## src/rtl/phy_tx_serializer_if.sv

```systemverilog
// rtl/phy_tx_serializer_if.sv - control and SRAM bus bundle for the UPDI transmit serializer
//
// Purpose: groups the start/status handshake, the frame SRAM read port and
// the serial line of phy_tx_serializer into one bundle.
// Signals:
//   ten        start strobe (sampled only while idle)
//   base_addr  SRAM address of the first frame
//   frame_cnt  number of frames to send
//   csb0       SRAM chip select, active-low
//   web0       SRAM write enable, active-low (held high, read-only)
//   addr0      SRAM address
//   i_data     SRAM read data, valid the cycle after csb0 is low
//   pwdata     serial transmit line, idle high
//   tend       one-cycle block-complete pulse
//   busy       high whenever the serializer is not idle
//   frame_err  sticky malformed-frame flag
// Modports: master = serializer side, slave = controller/SRAM side.
interface phy_tx_serializer_if;
  logic        ten;
  logic [6:0]  base_addr;
  logic [6:0]  frame_cnt;
  logic        csb0;
  logic        web0;
  logic [6:0]  addr0;
  logic [11:0] i_data;
  logic        pwdata;
  logic        tend;
  logic        busy;
  logic        frame_err;

  modport master (
    input  ten, base_addr, frame_cnt, i_data,
    output csb0, web0, addr0, pwdata, tend, busy, frame_err
  );

  modport slave (
    output ten, base_addr, frame_cnt, i_data,
    input  csb0, web0, addr0, pwdata, tend, busy, frame_err
  );
endinterface

```

## src/rtl/phy_tx_serializer.sv

```systemverilog
// rtl/phy_tx_serializer.sv - UPDI PHY transmit serializer fed from the frame SRAM
//
// Purpose: on a start strobe, reads frame_cnt pre-formatted 12-bit line images
// from the frame SRAM starting at base_addr and shifts each one out LSB-first
// on pwdata, CLKS_PER_BIT clocks per bit, with a 2-cycle high gap per frame.
// Ports:
//   clk  system clock, rising edge
//   rst  asynchronous active-high reset
//   bus  phy_tx_serializer_if.master (start/status, SRAM read port, serial line)
// Parameters:
//   CLKS_PER_BIT  clocks per transmitted bit, 1..255
module phy_tx_serializer #(
  parameter int unsigned CLKS_PER_BIT = 1
) (
  input  logic                       clk,
  input  logic                       rst,
  phy_tx_serializer_if.master        bus
);

  typedef enum logic [2:0] {
    IDLE  = 3'd0,
    FETCH = 3'd1,
    LOAD  = 3'd2,
    SHIFT = 3'd3,
    DONE  = 3'd4
  } state_t;

  localparam logic [7:0] BAUD_LAST = 8'(CLKS_PER_BIT - 1);

  state_t      state_q;
  // Bit 0 of the frame lives in pwdata_q; rest_q holds bits [11:1] still to go.
  logic [10:0] rest_q;
  logic [3:0]  bit_idx_q;
  logic [7:0]  baud_q;
  logic [6:0]  cur_addr_q;
  logic [6:0]  remain_q;
  logic [6:0]  addr0_q;
  logic        csb0_q;
  logic        pwdata_q;
  logic        tend_q;
  logic        busy_q;
  logic        frame_err_q;

  logic [6:0]  addr_inc_d;
  logic [6:0]  remain_dec_d;
  logic        word_bad_d;
  logic        baud_tc_d;

  assign addr_inc_d   = cur_addr_q + 7'd1;   // natural 7-bit wrap 127 -> 0
  assign remain_dec_d = remain_q - 7'd1;
  assign baud_tc_d    = (baud_q == BAUD_LAST);
  // Bad start bit, bad stop bits, or parity bit disagreeing with even parity of data.
  assign word_bad_d   = bus.i_data[0] | ~(&bus.i_data[11:10]) | (^bus.i_data[9:1]);

  always_ff @(posedge clk or posedge rst) begin
    if (rst) begin
      state_q     <= IDLE;
      rest_q      <= '0;
      bit_idx_q   <= '0;
      baud_q      <= '0;
      cur_addr_q  <= '0;
      remain_q    <= '0;
      addr0_q     <= '0;
      csb0_q      <= 1'b1;
      pwdata_q    <= 1'b1;
      tend_q      <= 1'b0;
      busy_q      <= 1'b0;
      frame_err_q <= 1'b0;
    end else begin
      tend_q <= 1'b0;
      case (state_q)
        IDLE: begin
          if (bus.ten) begin
            busy_q <= 1'b1;
            if (bus.frame_cnt != 7'd0) begin
              cur_addr_q  <= bus.base_addr;
              addr0_q     <= bus.base_addr;
              remain_q    <= bus.frame_cnt;
              frame_err_q <= 1'b0;
              csb0_q      <= 1'b0;
              state_q     <= FETCH;
            end else begin
              tend_q  <= 1'b1;
              state_q <= DONE;
            end
          end
        end

        FETCH: begin
          csb0_q  <= 1'b1;
          state_q <= LOAD;
        end

        LOAD: begin
          // Malformed words are flagged but still sent as-is.
          pwdata_q  <= bus.i_data[0];
          rest_q    <= bus.i_data[11:1];
          bit_idx_q <= 4'd0;
          baud_q    <= 8'd0;
          if (word_bad_d) begin
            frame_err_q <= 1'b1;
          end
          state_q <= SHIFT;
        end

        SHIFT: begin
          if (baud_tc_d) begin
            baud_q <= 8'd0;
            if (bit_idx_q == 4'd11) begin
              pwdata_q   <= 1'b1;
              cur_addr_q <= addr_inc_d;
              remain_q   <= remain_dec_d;
              if (remain_dec_d == 7'd0) begin
                tend_q  <= 1'b1;
                state_q <= DONE;
              end else begin
                addr0_q <= addr_inc_d;
                csb0_q  <= 1'b0;
                state_q <= FETCH;
              end
            end else begin
              pwdata_q  <= rest_q[0];
              rest_q    <= {1'b0, rest_q[10:1]};
              bit_idx_q <= bit_idx_q + 4'd1;
            end
          end else begin
            baud_q <= baud_q + 8'd1;
          end
        end

        DONE: begin
          busy_q  <= 1'b0;
          state_q <= IDLE;
        end

        default: begin
          state_q <= IDLE;
        end
      endcase
    end
  end

  assign bus.csb0      = csb0_q;
  assign bus.web0      = 1'b1;
  assign bus.addr0     = addr0_q;
  assign bus.pwdata    = pwdata_q;
  assign bus.tend      = tend_q;
  assign bus.busy      = busy_q;
  assign bus.frame_err = frame_err_q;

endmodule

```

## src/flat_wrapper.sv

```systemverilog
// flat-port wrapper written by rule: the top's interface ports become plain ports
module phy_tx_serializer_flat 
#(
  parameter int unsigned CLKS_PER_BIT = 1
)
  (clk, rst, bus_ten, bus_base_addr, bus_frame_cnt, bus_i_data, bus_csb0, bus_web0, bus_addr0, bus_pwdata, bus_tend, bus_busy, bus_frame_err);
  phy_tx_serializer_if bus_i ();
  input  logic clk;
  input  logic rst;
  input wire logic [$bits(bus_i.ten)-1:0] bus_ten;
  input wire logic [$bits(bus_i.base_addr)-1:0] bus_base_addr;
  input wire logic [$bits(bus_i.frame_cnt)-1:0] bus_frame_cnt;
  input wire logic [$bits(bus_i.i_data)-1:0] bus_i_data;
  output wire logic [$bits(bus_i.csb0)-1:0] bus_csb0;
  output wire logic [$bits(bus_i.web0)-1:0] bus_web0;
  output wire logic [$bits(bus_i.addr0)-1:0] bus_addr0;
  output wire logic [$bits(bus_i.pwdata)-1:0] bus_pwdata;
  output wire logic [$bits(bus_i.tend)-1:0] bus_tend;
  output wire logic [$bits(bus_i.busy)-1:0] bus_busy;
  output wire logic [$bits(bus_i.frame_err)-1:0] bus_frame_err;
  assign bus_i.ten = bus_ten;
  assign bus_i.base_addr = bus_base_addr;
  assign bus_i.frame_cnt = bus_frame_cnt;
  assign bus_i.i_data = bus_i_data;
  assign bus_csb0 = bus_i.csb0;
  assign bus_web0 = bus_i.web0;
  assign bus_addr0 = bus_i.addr0;
  assign bus_pwdata = bus_i.pwdata;
  assign bus_tend = bus_i.tend;
  assign bus_busy = bus_i.busy;
  assign bus_frame_err = bus_i.frame_err;
  phy_tx_serializer #(.CLKS_PER_BIT(CLKS_PER_BIT)) u_core (.clk(clk), .rst(rst), .bus(bus_i));
endmodule
```

## config.mk

```make
export PLATFORM = asap7
export DESIGN_NAME = phy_tx_serializer_flat
export DESIGN_NICKNAME = d
export VERILOG_FILES = /design/src/rtl/phy_tx_serializer_if.sv /design/src/rtl/phy_tx_serializer.sv /design/src/flat_wrapper.sv
export SDC_FILE = /design/constraint.sdc
export NUM_CORES = 1
export LEC_CHECK = 0
export BUFFER_PORTS_ARGS = -buffer_cell BUFx4_ASAP7_75t_R
export CORE_MARGIN = 2
export CORE_UTILIZATION = 55
export CORNER = TC
export DETAILED_ROUTE_END_ITERATION = 8
export GPL_ROUTABILITY_DRIVEN = 0
export PLACE_DENSITY = 0.77
export SLEW_MARGIN = 20
export SYNTH_ARGS = -nofsm -noshare
export SYNTH_HDL_FRONTEND = slang
export SYNTH_SLANG_ARGS = --single-unit
```

## constraint.sdc

```tcl
# times in ps, capacitances in fF
create_clock -name clk -period 355 [get_ports clk]
set_input_delay 17.75 -clock clk [delete_from_list [all_inputs] [get_ports clk]]
set_output_delay 17.75 -clock clk [all_outputs]
set_load 10 [all_outputs]
```

==> summary.md, run 1 <==
| Metric | Value |
|---|---|
| Leakage Power | `42.05 nW` |
| Layout cell share with drive strength beyond 1 | `34.99%` |
| Area fraction of the dominant cell type after synthesis | `42.37%` |
| Worst Hold Class | `input pin to asynchronous set/reset pin` |
| Crit Path Class | `flop to flop` |
| Max_cap viols | `0` |
| Seq/Total Area, Yosys | `42.37%` |
| Vias per cell | `6.949` |
| Final hold vios | `0` |
| Distinct cells, synth | `40` |
| Worst-case reg-to-reg path depth | `6` |
| Worst Clk Skew | `5.945 ps` |
| Total number of vias | `3537` |
| Worst-Margin Slew | `124.2 ps` |
| Most numerous cell in the Yosys netlist | `DFFASRHQNx1` |
| XOR/XNOR share of the synthesized area | `4.137%` |
| Total CTS buffers | `5` |
| TNS Setup | `0 ps` |
| Status | `finished clean` |
| CTS H-tree depth | `2` |
| Post-DP HPWL | `676.6 um` |
| Root buffer cell | `BUFx2` |
| First-pass GRT wire length | `1.526 mm` |
| CTS tree | `built` |
| TritonRoute pass-1 iters | `4` |
| Wirelength per Cell | `1.837 um` |
| Area contributors post-synth | `DFFASRHQNx1 (42%), AOI21x1 (6.5%), INVx1 (4.8%), AND3x1 (4.1%), OA222x2 (3.8%)` |
| Setup-failing EPs final | `0` |
| Diode count | `0` |
| Mean post-synth cell area | `0.1477 um^2` |
| Async SR Flop Fraction | `100.0%` |
| Yosys reg bits | `52` |
| Rows | `33` |
| Clock power share | `9.3%` |
| Top cell type by total area after synthesis | `DFFASRHQNx1` |
| Achievable Freq | `3.102 GHz` |
| Max-slew violation count | `0` |
| Pint | `0.0005238 W` |
| Mapped Area | `46.53 um^2` |
| CP Launch Type | `flop` |
| Sequential power share | `33.7%` |
| Register clock-pin slew on the reported worst setup and hold paths | `50 ps` |
| Critical-path cell list | `AND4x1 > AND5x2 > OA21x2 > NAND2x2 > BUFx3 > OAI22x1` |
| Pwr dens | `16380 nW/um^2` |
| Final worst-path cycle share | `90.81%` |
| Signal arrival time at the worst endpoint | `362 ps` |
| Synth top cells by count | `DFFASRHQNx1 (52), INVx1 (51), AOI21x1 (26)` |
| Final instance area | `57.04 um^2` |
| Total GRT Usage | `6.444%` |
| Slowest-stage cell, CP | `DFFASRHQNx1` |
| Worst-case vdd ir drop | `4375 uV` |
| Core area | `81.31 um^2` |
| Initial Util | `57.22%` |
| CP endpoint kind | `flop` |
| Critical path destination | `u_core.remain_q[4]$_DFFE_PP0P_` |
| Mapped Cells | `315` |
| CP max stage delay | `82 ps` |
| Yosys warnings | `1` |
| Fraction of the mapped netlist area in compound gates | `25.26%` |
| WP data required | `395 ps` |
| Die Span Y | `13.20 um` |
| Post-synthesis adder-cell area fraction | `0%` |
| Post-CTS sizing | `0` |
| Reg2Reg Setup Slack | `33 ps` |
| Pin count of the biggest net entering global routing | `29` |
| Post-route DRC violation count | `0` |
| Gr ovfl total | `0` |
| Synth Flop Type | `DFFASRHQNx1` |
| Final wirelength | `935 um` |
| Die X | `13.20 um` |
| Die Area | `174.2 um^2` |
| Clk buf depth | `2` |
| Max-slew headroom | `61.19%` |
| Final total power | `0.0009343 W` |
| Switching Fraction | `43.94%` |
| Psw | `0.0004105 W` |
| Crit path from | `u_core.baud_q[5]$_DFFE_PP0P_` |
| RSZ-0062 raised after global routing | `false` |
| Final net count | `471` |
| Vias in the first global route | `3111` |
| Main combinational cell family by area after synthesis | `compound AO/OA/AOI/OAI gates` |
| Worst reg2reg endpoint | `u_core.remain_q[4]$_DFFE_PP0P_` |
| Worst-Skew Late Latency | `59 ps` |
| Placement Cell Area | `53.36 um^2` |
| 1st-iter DRT viols | `85` |
| CTS sink cnt | `52` |
| Worst R2R Start | `u_core.baud_q[5]$_DFFE_PP0P_` |
| Simple-Gate Fraction of Synth Area | `18.90%` |
| Comb power frac | `57.0%` |
| Synth-to-Final Area Change | `22.59%` |
| IO Pins | `42` |
| Routed Antenna Nets | `0` |
| Minimum clock period | `322.4 ps` |
| IO buf count | `40` |
| Crit Path Max Fanout | `26` |
-- layer usage --
metal / global-route usage (%) / wire [um] / vias to the layer above
M1: - / - / 1322
M2: 16.14 / 366 / 1927
M3: 12.05 / 439 / 259
M4: 1.432 / 98 / 29
M5: 1.810 / 31 / 0
M6: 0 / 0 / 0
M7: 0 / 0 / -
-- state kept, by name, summed over array words and instances, names as in the netlist --
name / flops
u_core.bus.tend: 1
u_core.state_q: 3
u_core.bus.frame_err: 1
u_core.rest_q: 11
u_core.baud_q: 8
u_core.bus.csb0: 1
u_core.cur_addr_q: 7
u_core.bus.pwdata: 1
u_core.bus.addr0: 7
u_core.bit_idx_q: 4
u_core.remain_q: 7
u_core.bus.busy: 1
-- cell type report --
class	count	area, um^2
Clock buffer	6	0.5686
Clock inverter	2	0.1604
Fill cell	411	24.28
Inverter	51	2.245
Multi-Input combinational cell	193	22.47
Sequential cell	52	19.71
Tap cell	66	1.925
Tie cell	53	2.318
Timing Repair Buffer	86	7.640
-- placed cells by master, fill, tap and decap left out, drive strengths merged, types with 2 or more instances in the layout --
cell type,n
AO32,5
BUF,92
XNOR2,9
AND5,2
OA22,2
OAI22,7
TIEHI,53
AND2,9
INV,53
DFFASRHQN,52
AO21,16
OR4,6
AND3,23
OAI21,5
NAND3,4
OR3,9
OR5,3
AOI21,26
NOR2,4
AND4,13
OA31,2
OA222,10
XOR2,3
NAND2,11
OA21,10
OA211,8
-- power groups by stage --
stage	Sequential, W	Clock (W)	Combinational, W
finish	0.000315	0.0000867	0.000533
global route	0.000320	0.0000919	0.000557
detailed placement	0.000319	0	0.000515
global placement	0.000319	0	0.000510
floorplan	0.000308	0	0.000490
CTS	0.000314	0.0000873	0.000520
-- logic make-up (layout without fill, tap and decap cells) --
logic type             after synthesis  count (layout)
AO/OA/AOI/OAI                       95              95
AND/OR/NAND/NOR                     86              86
buffers and inverters               69             145
flip-flops                          52              52
XOR/XNOR                            12              12
other                                1              53
-- worst max-delay path: cells and delay by family (launching register included) --
kind | cells | cell delay (ps)
AO/OA/AOI/OAI | 2 | 79
AND/OR/NAND/NOR | 3 | 109
flip-flops | 1 | 82
buffers and inverters | 1 | 29
-- what timing repair did --
item | in CTS | in global routing
setup endpoints to repair | 0 | 1
endpoints found under the hold margin | 43 | 10
setup buffers | 0 | 3
hold buffers | 26 | 10
-- stage by stage --
stage                     setup WS [ps]  util (%)  hold slack, ps  std cells
after detailed placement          21.48     65.63           51.50        462
final                             32.64     70.15          0.6086        509
after global routing              22.98     70.15          0.2570        509
after CTS                         13.36     68.85          0.5313        496
after floorplan                   66.12         -           24.10        367
after global placement            26.79     65.63           51.08        462
-- worst min path at each step --
stage / from / endpoint / slack (ps) / cells past startpoint
2_1_floorplan: bus_frame_cnt[3] / u_core.remain_q[3]$_DFFE_PP0P_ / 24 / 2
3_3_place_gp: bus_i_data[11] / u_core.rest_q[10]$_DFFE_PP0P_ / 51 / 3
3_5_place_dp: bus_frame_cnt[3] / u_core.remain_q[3]$_DFFE_PP0P_ / 51 / 3
4_1_cts: bus_i_data[3] / u_core.rest_q[2]$_DFFE_PP0P_ / 0.5 / 3
5_1_grt: bus_i_data[2] / u_core.rest_q[1]$_DFFE_PP0P_ / 0.3 / 3
6_report: rst / u_core.bus.addr0[1]$_DFFE_PP0P_ / 0.6 / 3
Power figures use the tool's default switching activity.
==> run 2: changes to the inputs <==
--- a/config.mk
+++ b/config.mk
@@ -6,7 +6,8 @@
 export NUM_CORES = 1
 export LEC_CHECK = 0
 export BUFFER_PORTS_ARGS = -buffer_cell BUFx4_ASAP7_75t_R
-export CORE_MARGIN = 2
+export CAP_MARGIN = 20
+export CORE_MARGIN = 1
 export CORE_UTILIZATION = 55
 export CORNER = TC
 export DETAILED_ROUTE_END_ITERATION = 8
==> summary.md, run 2 (same netlist as run 1, synthesis figures left out) <==
| Metric | Value |
|---|---|
| Status | `finished clean` |
| Commonest non-fill, non-tap cell in the layout | `TIEHIx1` |
| Signal arrival time at the worst endpoint | `374 ps (+12 ps)` |
| Total GRT Usage | `8.900% (+2.5 points)` |
| Hold Slack | `4.412 ps (+3.803 ps)` |
| Pint | `0.0005155 W (-1.6%)` |
| Post-route DRC violation count | `0 (unchanged)` |
| Vias per cell | `6.931 (-0.26%)` |
| Rows | `33 (unchanged)` |
| Core area | `81.31 um^2 (unchanged)` |
| Worst-Skew Late Latency | `59 ps (about the same)` |
| Routed Antenna Nets | `0 (unchanged)` |
| Final net count | `469 (-0.42%)` |
| 1st-iter DRT viols | `95 (+12%)` |
| CTS tree | `built` |
| CP endpoint kind | `flop` |
| Setup-failing EPs final | `0 (unchanged)` |
| Reg2Reg Setup Slack | `26 ps (-7 ps)` |
| Total number of vias | `3514 (-0.65%)` |
| Max FFs per register | `11 (unchanged)` |
| Pwr dens | `16240 nW/um^2 (-0.83%)` |
| Die Area | `125.4 um^2 (-28%)` |
| Crit path from | `u_core.bit_idx_q[0]$_DFFE_PP0P_` |
| First-pass GRT wire length | `1.467 mm (-3.9%)` |
| Post-DP HPWL | `627.8 um (-7.2%)` |
| Synth-to-Final Area Change | `22.06%` |
| M2 WL | `330 um (-9.8%)` |
| Max-slew headroom | `46.70% (-14 points)` |
| Most frequent cells in the layout | `TIEHIx1 (53), DFFASRHQNx1 (52), INVx1 (50)` |
| GRT M2 Usage | `21.85% (+5.7 points)` |
| Cell Count, Final, Fillers Out | `507 (-0.39%)` |
| Pin count of the biggest net entering global routing | `39 (+34%)` |
| Crit Path Max Fanout | `22 (-15%)` |
| Most flops, register | `u_core.rest_q` |
| Worst-case reg-to-reg path depth | `5 (-1)` |
| Layout cell share with drive strength beyond 1 | `34.69% (-0.29 points)` |
| TritonRoute pass-1 iters | `3 (-1)` |
| Switching Fraction | `44.12% (+0.18 points)` |
| Achievable Freq | `3.038 GHz (-2.1%)` |
| Wirelength per Cell | `1.718 um (-6.5%)` |
| Total CTS buffers | `5 (unchanged)` |
| Critical path destination | `u_core.remain_q[0]$_DFFE_PP0P_` |
| M4 Use GR | `1.851% (+0.42 points)` |
| M4 Wirelength | `92 um (-6.1%)` |
| CTS sink cnt | `52 (unchanged)` |
| Diode count | `0 (unchanged)` |
| Clock power share | `9.0% (-0.3 points)` |
| Final total power | `0.0009225 W (-1.3%)` |
| Routing usage on M3 | `17.61% (+5.6 points)` |
| Clk buf depth | `2 (unchanged)` |
| CTS H-tree depth | `2 (unchanged)` |
| Detail Route M3 WL | `424 um (-3.4%)` |
| DP Cell Count | `463 (+0.22%)` |
| Worst setup margin | `25.79 ps (-6.845 ps)` |
| CP Launch Type | `flop` |
| Gr ovfl total | `0 (unchanged)` |
| Final hold vios | `0 (unchanged)` |
| Worst Hold Class | `input pin to flop` |
| Initial Util | `57.22% (unchanged)` |
| Worst slack, placed | `32.69 ps (+11.22 ps)` |
| Largest registers | `u_core.rest_q: 11 flops, u_core.baud_q: 8 flops` |
| Worst reg2reg endpoint | `u_core.remain_q[0]$_DFFE_PP0P_` |
| Worst-case vdd ir drop | `4737 uV (+8.3%)` |
| Psw | `0.0004070 W (-0.86%)` |
| Worst R2R Start | `u_core.bit_idx_q[0]$_DFFE_PP0P_` |
| Leakage Power | `41.48 nW (-1.3%)` |
| Worst Clk Skew | `6.650 ps (+0.7048 ps)` |
| Minimum clock period | `329.2 ps (+6.845 ps)` |
| Hold depth | `3` |
| Sequential power share | `34.0% (+0.3 points)` |
| WP data required | `400 ps (+5 ps)` |
| Die Span Y | `11.20 um (-15%)` |
| Root buffer cell | `BUFx2` |
| Crit Path Class | `flop to flop` |
| IO Pins | `42 (unchanged)` |
| Vias in the first global route | `3127 (+0.51%)` |
| Die X | `11.20 um (-15%)` |
| Register clock-pin slew on the reported worst setup and hold paths | `46 ps (-4 ps)` |
| TNS Setup | `0 ps (unchanged)` |
| Comb power frac | `57.0% (about the same)` |
| RSZ-0062 raised after global routing | `false` |
| Worst-Margin Slew | `170.6 ps (+46.38 ps)` |
| Global routing's busiest layer | `M2` |
| Final wirelength | `871 um (-6.8%)` |
| Post CTS Setup Buffer Count | `0 (unchanged)` |
| IO buf count | `40 (unchanged)` |
| Max-slew violation count | `0 (unchanged)` |
| Final worst-path cycle share | `92.73% (+1.9 points)` |
| Max_cap viols | `0 (unchanged)` |
-- run 2: metal layers --
| layer | part of all wire [%] | vias up |
|---|---|---|
| M1 | - | 1318 |
| M2 | 38 | 1942 |
| M3 | 49 | 225 |
| M4 | 11 | 29 |
| M5 | 2.6 | 0 |
| M6 | 0 | 0 |
| M7 | 0 | - |
-- run 2: power by group through the flow --
| stage | logic [W] | registers [W] | clock network, W |
|---|---|---|---|
| 3_5_place_dp | 0.000517 | 0.000320 | 0 |
| 5_1_grt | 0.000549 | 0.000319 | 0.0000891 |
| 6_report | 0.000525 | 0.000314 | 0.0000829 |
| 4_1_cts | 0.000523 | 0.000313 | 0.0000849 |
| 3_3_place_gp | 0.000512 | 0.000318 | 0 |
| 2_1_floorplan | 0.000490 | 0.000308 | 0 |
-- run 2: layout make-up --
type	instances	area, um^2
Multi-Input combinational cell	193	22.47
Tap cell	66	1.925
Inverter	51	2.245
Sequential cell	52	19.71
Timing Repair Buffer	84	7.407
Clock buffer	6	0.5395
Clock inverter	2	0.1750
Fill cell	424	24.52
Tie cell	53	2.318
-- run 2: through the flow --
stage	utilization, %	area, um^2
final	69.84	56.79
after global routing	69.84	56.79
after floorplan	-	48.80
after global placement	65.73	53.45
after detailed placement	65.73	53.45
after CTS	68.85	55.99
-- run 2: worst min path at each step --
stage	slack, ps	endpoint	from
floorplan	24	u_core.remain_q[3]$_DFFE_PP0P_	bus_frame_cnt[3]
global placement	51	u_core.remain_q[3]$_DFFE_PP0P_	bus_frame_cnt[3]
detailed placement	52	u_core.remain_q[3]$_DFFE_PP0P_	bus_frame_cnt[3]
CTS	0.2	u_core.bus.busy$_DFFE_PP0P_	bus_ten
global route	0.07	u_core.rest_q[7]$_DFFE_PP0P_	bus_i_data[8]
finish	4	u_core.rest_q[7]$_DFFE_PP0P_	bus_i_data[8]
-- run 2: timing repair --
item                       in CTS  in global routing
resized for setup               0                  0
hold endpoints to repair       23                 11
setup endpoints to repair       0                  0
hold buffers                   25                 11
-- run 2: worst max-delay path, stage by stage, from the launching register on --
cell and delay (ps):
DFFASRHQNx1 84, NOR2x1 34, AND5x2 38, OA21x2 55, NAND2x2 63, OA22x2 41
==> run 3: changes to the inputs <==
--- a/config.mk
+++ b/config.mk
@@ -5,7 +5,7 @@
 export SDC_FILE = /design/constraint.sdc
 export NUM_CORES = 1
 export LEC_CHECK = 0
-export BUFFER_PORTS_ARGS = -buffer_cell BUFx4_ASAP7_75t_R
+export BUFFER_PORTS_ARGS = -buffer_cell BUFx2_ASAP7_75t_R
 export CAP_MARGIN = 20
 export CORE_MARGIN = 1
 export CORE_UTILIZATION = 55
==> summary.md, run 3 (same netlist as run 1, synthesis figures left out) <==
| Metric | Value |
|---|---|
| Status | `finished clean` |
| Sequential power share | `34.5% (+0.5 points)` |
| Leakage Power | `39.41 nW (-5.0%)` |
| M2 WL | `321 um (-2.7%)` |
| Worst-case vdd ir drop | `4550 uV (-4.0%)` |
| Worst R2R Start | `u_core.bit_idx_q[0]$_DFFE_PP0P_` |
| Pwr dens | `16310 nW/um^2 (+0.40%)` |
| Root buffer cell | `BUFx2` |
| Die X | `11.20 um (unchanged)` |
| Diode count | `0 (unchanged)` |
| Most frequent cells in the layout | `BUFx2 (84), TIEHIx1 (53), DFFASRHQNx1 (52)` |
| Worst reg2reg endpoint | `u_core.bus.csb0$_DFFE_PP1P_` |
| Worst-case reg-to-reg path depth | `6 (+1)` |
| CTS H-tree depth | `2 (unchanged)` |
| Psw | `0.0004054 W (-0.40%)` |
| Post-DP HPWL | `651.5 um (+3.8%)` |
| Core area | `81.31 um^2 (unchanged)` |
| Worst Clk Skew | `6.068 ps (-0.5815 ps)` |
| Critical path destination | `u_core.bus.csb0$_DFFE_PP1P_` |
| Pint | `0.0005039 W (-2.2%)` |
| Area of the multi-input gates | `22.47 um^2 (unchanged)` |
| Worst slack, placed | `45.39 ps (+12.69 ps)` |
| Worst-Skew Late Latency | `58 ps (about the same)` |
| Layout cell share with drive strength beyond 1 | `34.99% (+0.29 points)` |
| Vias per cell | `6.833 (-1.4%)` |
| Final net count | `471 (+0.43%)` |
| Detail Route M3 WL | `434 um (+2.4%)` |
| Synth-to-Final Area Change | `19.84%` |
| Commonest non-fill, non-tap cell in the layout | `BUFx2` |
| Largest registers | `u_core.rest_q: 11 flops, u_core.baud_q: 8 flops` |
| Crit Path Class | `flop to flop` |
| Post-route DRC violation count | `0 (unchanged)` |
| Minimum clock period | `318.5 ps (-10.74 ps)` |
| CP endpoint kind | `flop` |
| Die Span Y | `11.20 um (unchanged)` |
| Pin count of the biggest net entering global routing | `34 (-13%)` |
| Total CTS buffers | `5 (unchanged)` |
| Total GRT Usage | `8.992% (+0.092 points)` |
| Cell Count, Final, Fillers Out | `509 (+0.39%)` |
| WP data required | `399 ps (about the same)` |
| DP Cell Count | `463 (unchanged)` |
| Total number of vias | `3478 (-1.0%)` |
| RSZ-0062 raised after global routing | `false` |
| Vias in the first global route | `3229 (+3.3%)` |
| Crit path from | `u_core.bit_idx_q[0]$_DFFE_PP0P_` |
| CP Launch Type | `flop` |
| Final wirelength | `879 um (+0.92%)` |
| Clock power share | `8.9% (about the same)` |
| Max_cap viols | `0 (unchanged)` |
| Switching Fraction | `44.58% (+0.46 points)` |
| Crit Path Max Fanout | `15 (-32%)` |
| Gr ovfl total | `0 (unchanged)` |
| Final worst-path cycle share | `89.71% (-3.0 points)` |
| Rows | `33 (unchanged)` |
| Max FFs per register | `11 (unchanged)` |
| Reg2Reg Setup Slack | `37 ps (+11 ps)` |
| IO Pins | `42 (unchanged)` |
| TNS Setup | `0 ps (unchanged)` |
| CTS tree | `built` |
| Worst Hold Class | `input pin to asynchronous set/reset pin` |
| Most flops, register | `u_core.rest_q` |
| Max-slew headroom | `68.30% (+22 points)` |
| Signal arrival time at the worst endpoint | `362 ps (-12 ps)` |
| 1st-iter DRT viols | `115 (+21%)` |
| Register clock-pin slew on the reported worst setup and hold paths | `46 ps (about the same)` |
| TritonRoute pass-1 iters | `4 (+1)` |
| IO buf count | `40 (unchanged)` |
| Routed Antenna Nets | `0 (unchanged)` |
| Worst-Margin Slew | `101.4 ps (-69.15 ps)` |
| Clk buf depth | `2 (unchanged)` |
| Achievable Freq | `3.140 GHz (+3.4%)` |
| Final hold vios | `0 (unchanged)` |
| Fillers | `431 (+1.7%)` |
| Wirelength per Cell | `1.727 um (+0.52%)` |
| Setup-failing EPs final | `0 (unchanged)` |
| Die Area | `125.4 um^2 (unchanged)` |
| First-pass GRT wire length | `1.479 mm (+0.82%)` |
| Initial Util | `57.22% (unchanged)` |
| Max-slew violation count | `0 (unchanged)` |
| Worst setup margin | `36.53 ps (+10.74 ps)` |
| Post CTS Setup Buffer Count | `0 (unchanged)` |
| CTS sink cnt | `52 (unchanged)` |
| Register area | `19.71 um^2 (unchanged)` |
| Comb power frac | `56.6% (-0.4 points)` |
| M4 Wirelength | `97 um (+5.4%)` |
run 3: layer usage:
metal  part of all wire, %  up-vias  GRT usage [%]
M1                       -     1322              -
M2                      37     1880          21.95
M7                       0        -              0
M4                      11       27          2.013
M6                       0        0              0
M5                     3.0        0          2.090
M3                      49      249          17.88
run 3: cell type report:
cell class	count	share of cell area (%)
multi-input combinational	193	40.30
sequential	52	35.36
timing repair buffer	86	11.45
tie	53	4.158
inverter	51	4.027
tap	66	3.452
clock buffer	7	1.098
clock inverter	1	0.1569
run 3: critical path, stage by stage, from the launching register on:
cell	delay [ps]
DFFASRHQNx1	84
NOR2x1	35
AND5x2	39
OA21x2	40
BUFx3	41
NAND3x2	34
OA21x2	30
run 3: stage by stage:
step           hold slack, ps  instance area, um^2  power (W)  util, %
3_5_place_dp            40.17                52.28  0.0008241    64.30
2_1_floorplan           24.10                48.80  0.0007979        -
4_1_cts                 2.252                55.75  0.0009076    68.57
3_3_place_gp            39.97                52.28  0.0008161    64.30
5_1_grt                 2.199                55.75  0.0009417    68.57
6_report                3.149                55.75  0.0009093    68.57
run 3: repair_timing:
item / CTS / global route
hold buffers: 38 / 0
hold endpoints to repair: 38 / 0
resized for setup: 0 / 0
setup endpoints to repair: 0 / 0
run 3: worst min-delay path by stage:
stage / cells after the start / slack, ps / start / endpoint
after global routing: 4 / 2 / bus_base_addr[1] / u_core.cur_addr_q[1]$_DFFE_PP0P_
after global placement: 2 / 40 / rst / u_core.bus.frame_err$_DFFE_PP0P_
after detailed placement: 2 / 40 / rst / u_core.bus.frame_err$_DFFE_PP0P_
after CTS: 4 / 2 / rst / u_core.bus.frame_err$_DFFE_PP0P_
after floorplan: 2 / 24 / bus_frame_cnt[3] / u_core.remain_q[3]$_DFFE_PP0P_
final: 4 / 3 / rst / u_core.bus.frame_err$_DFFE_PP0P_
run 3: power by group through the flow:
stage | clock network, W | registers [W] | logic [W]
CTS | 0.0000823 | 0.000313 | 0.000513
global placement | 0 | 0.000317 | 0.000499
detailed placement | 0 | 0.000319 | 0.000505
global route | 0.0000872 | 0.000318 | 0.000537
finish | 0.0000810 | 0.000314 | 0.000515
floorplan | 0 | 0.000308 | 0.000490
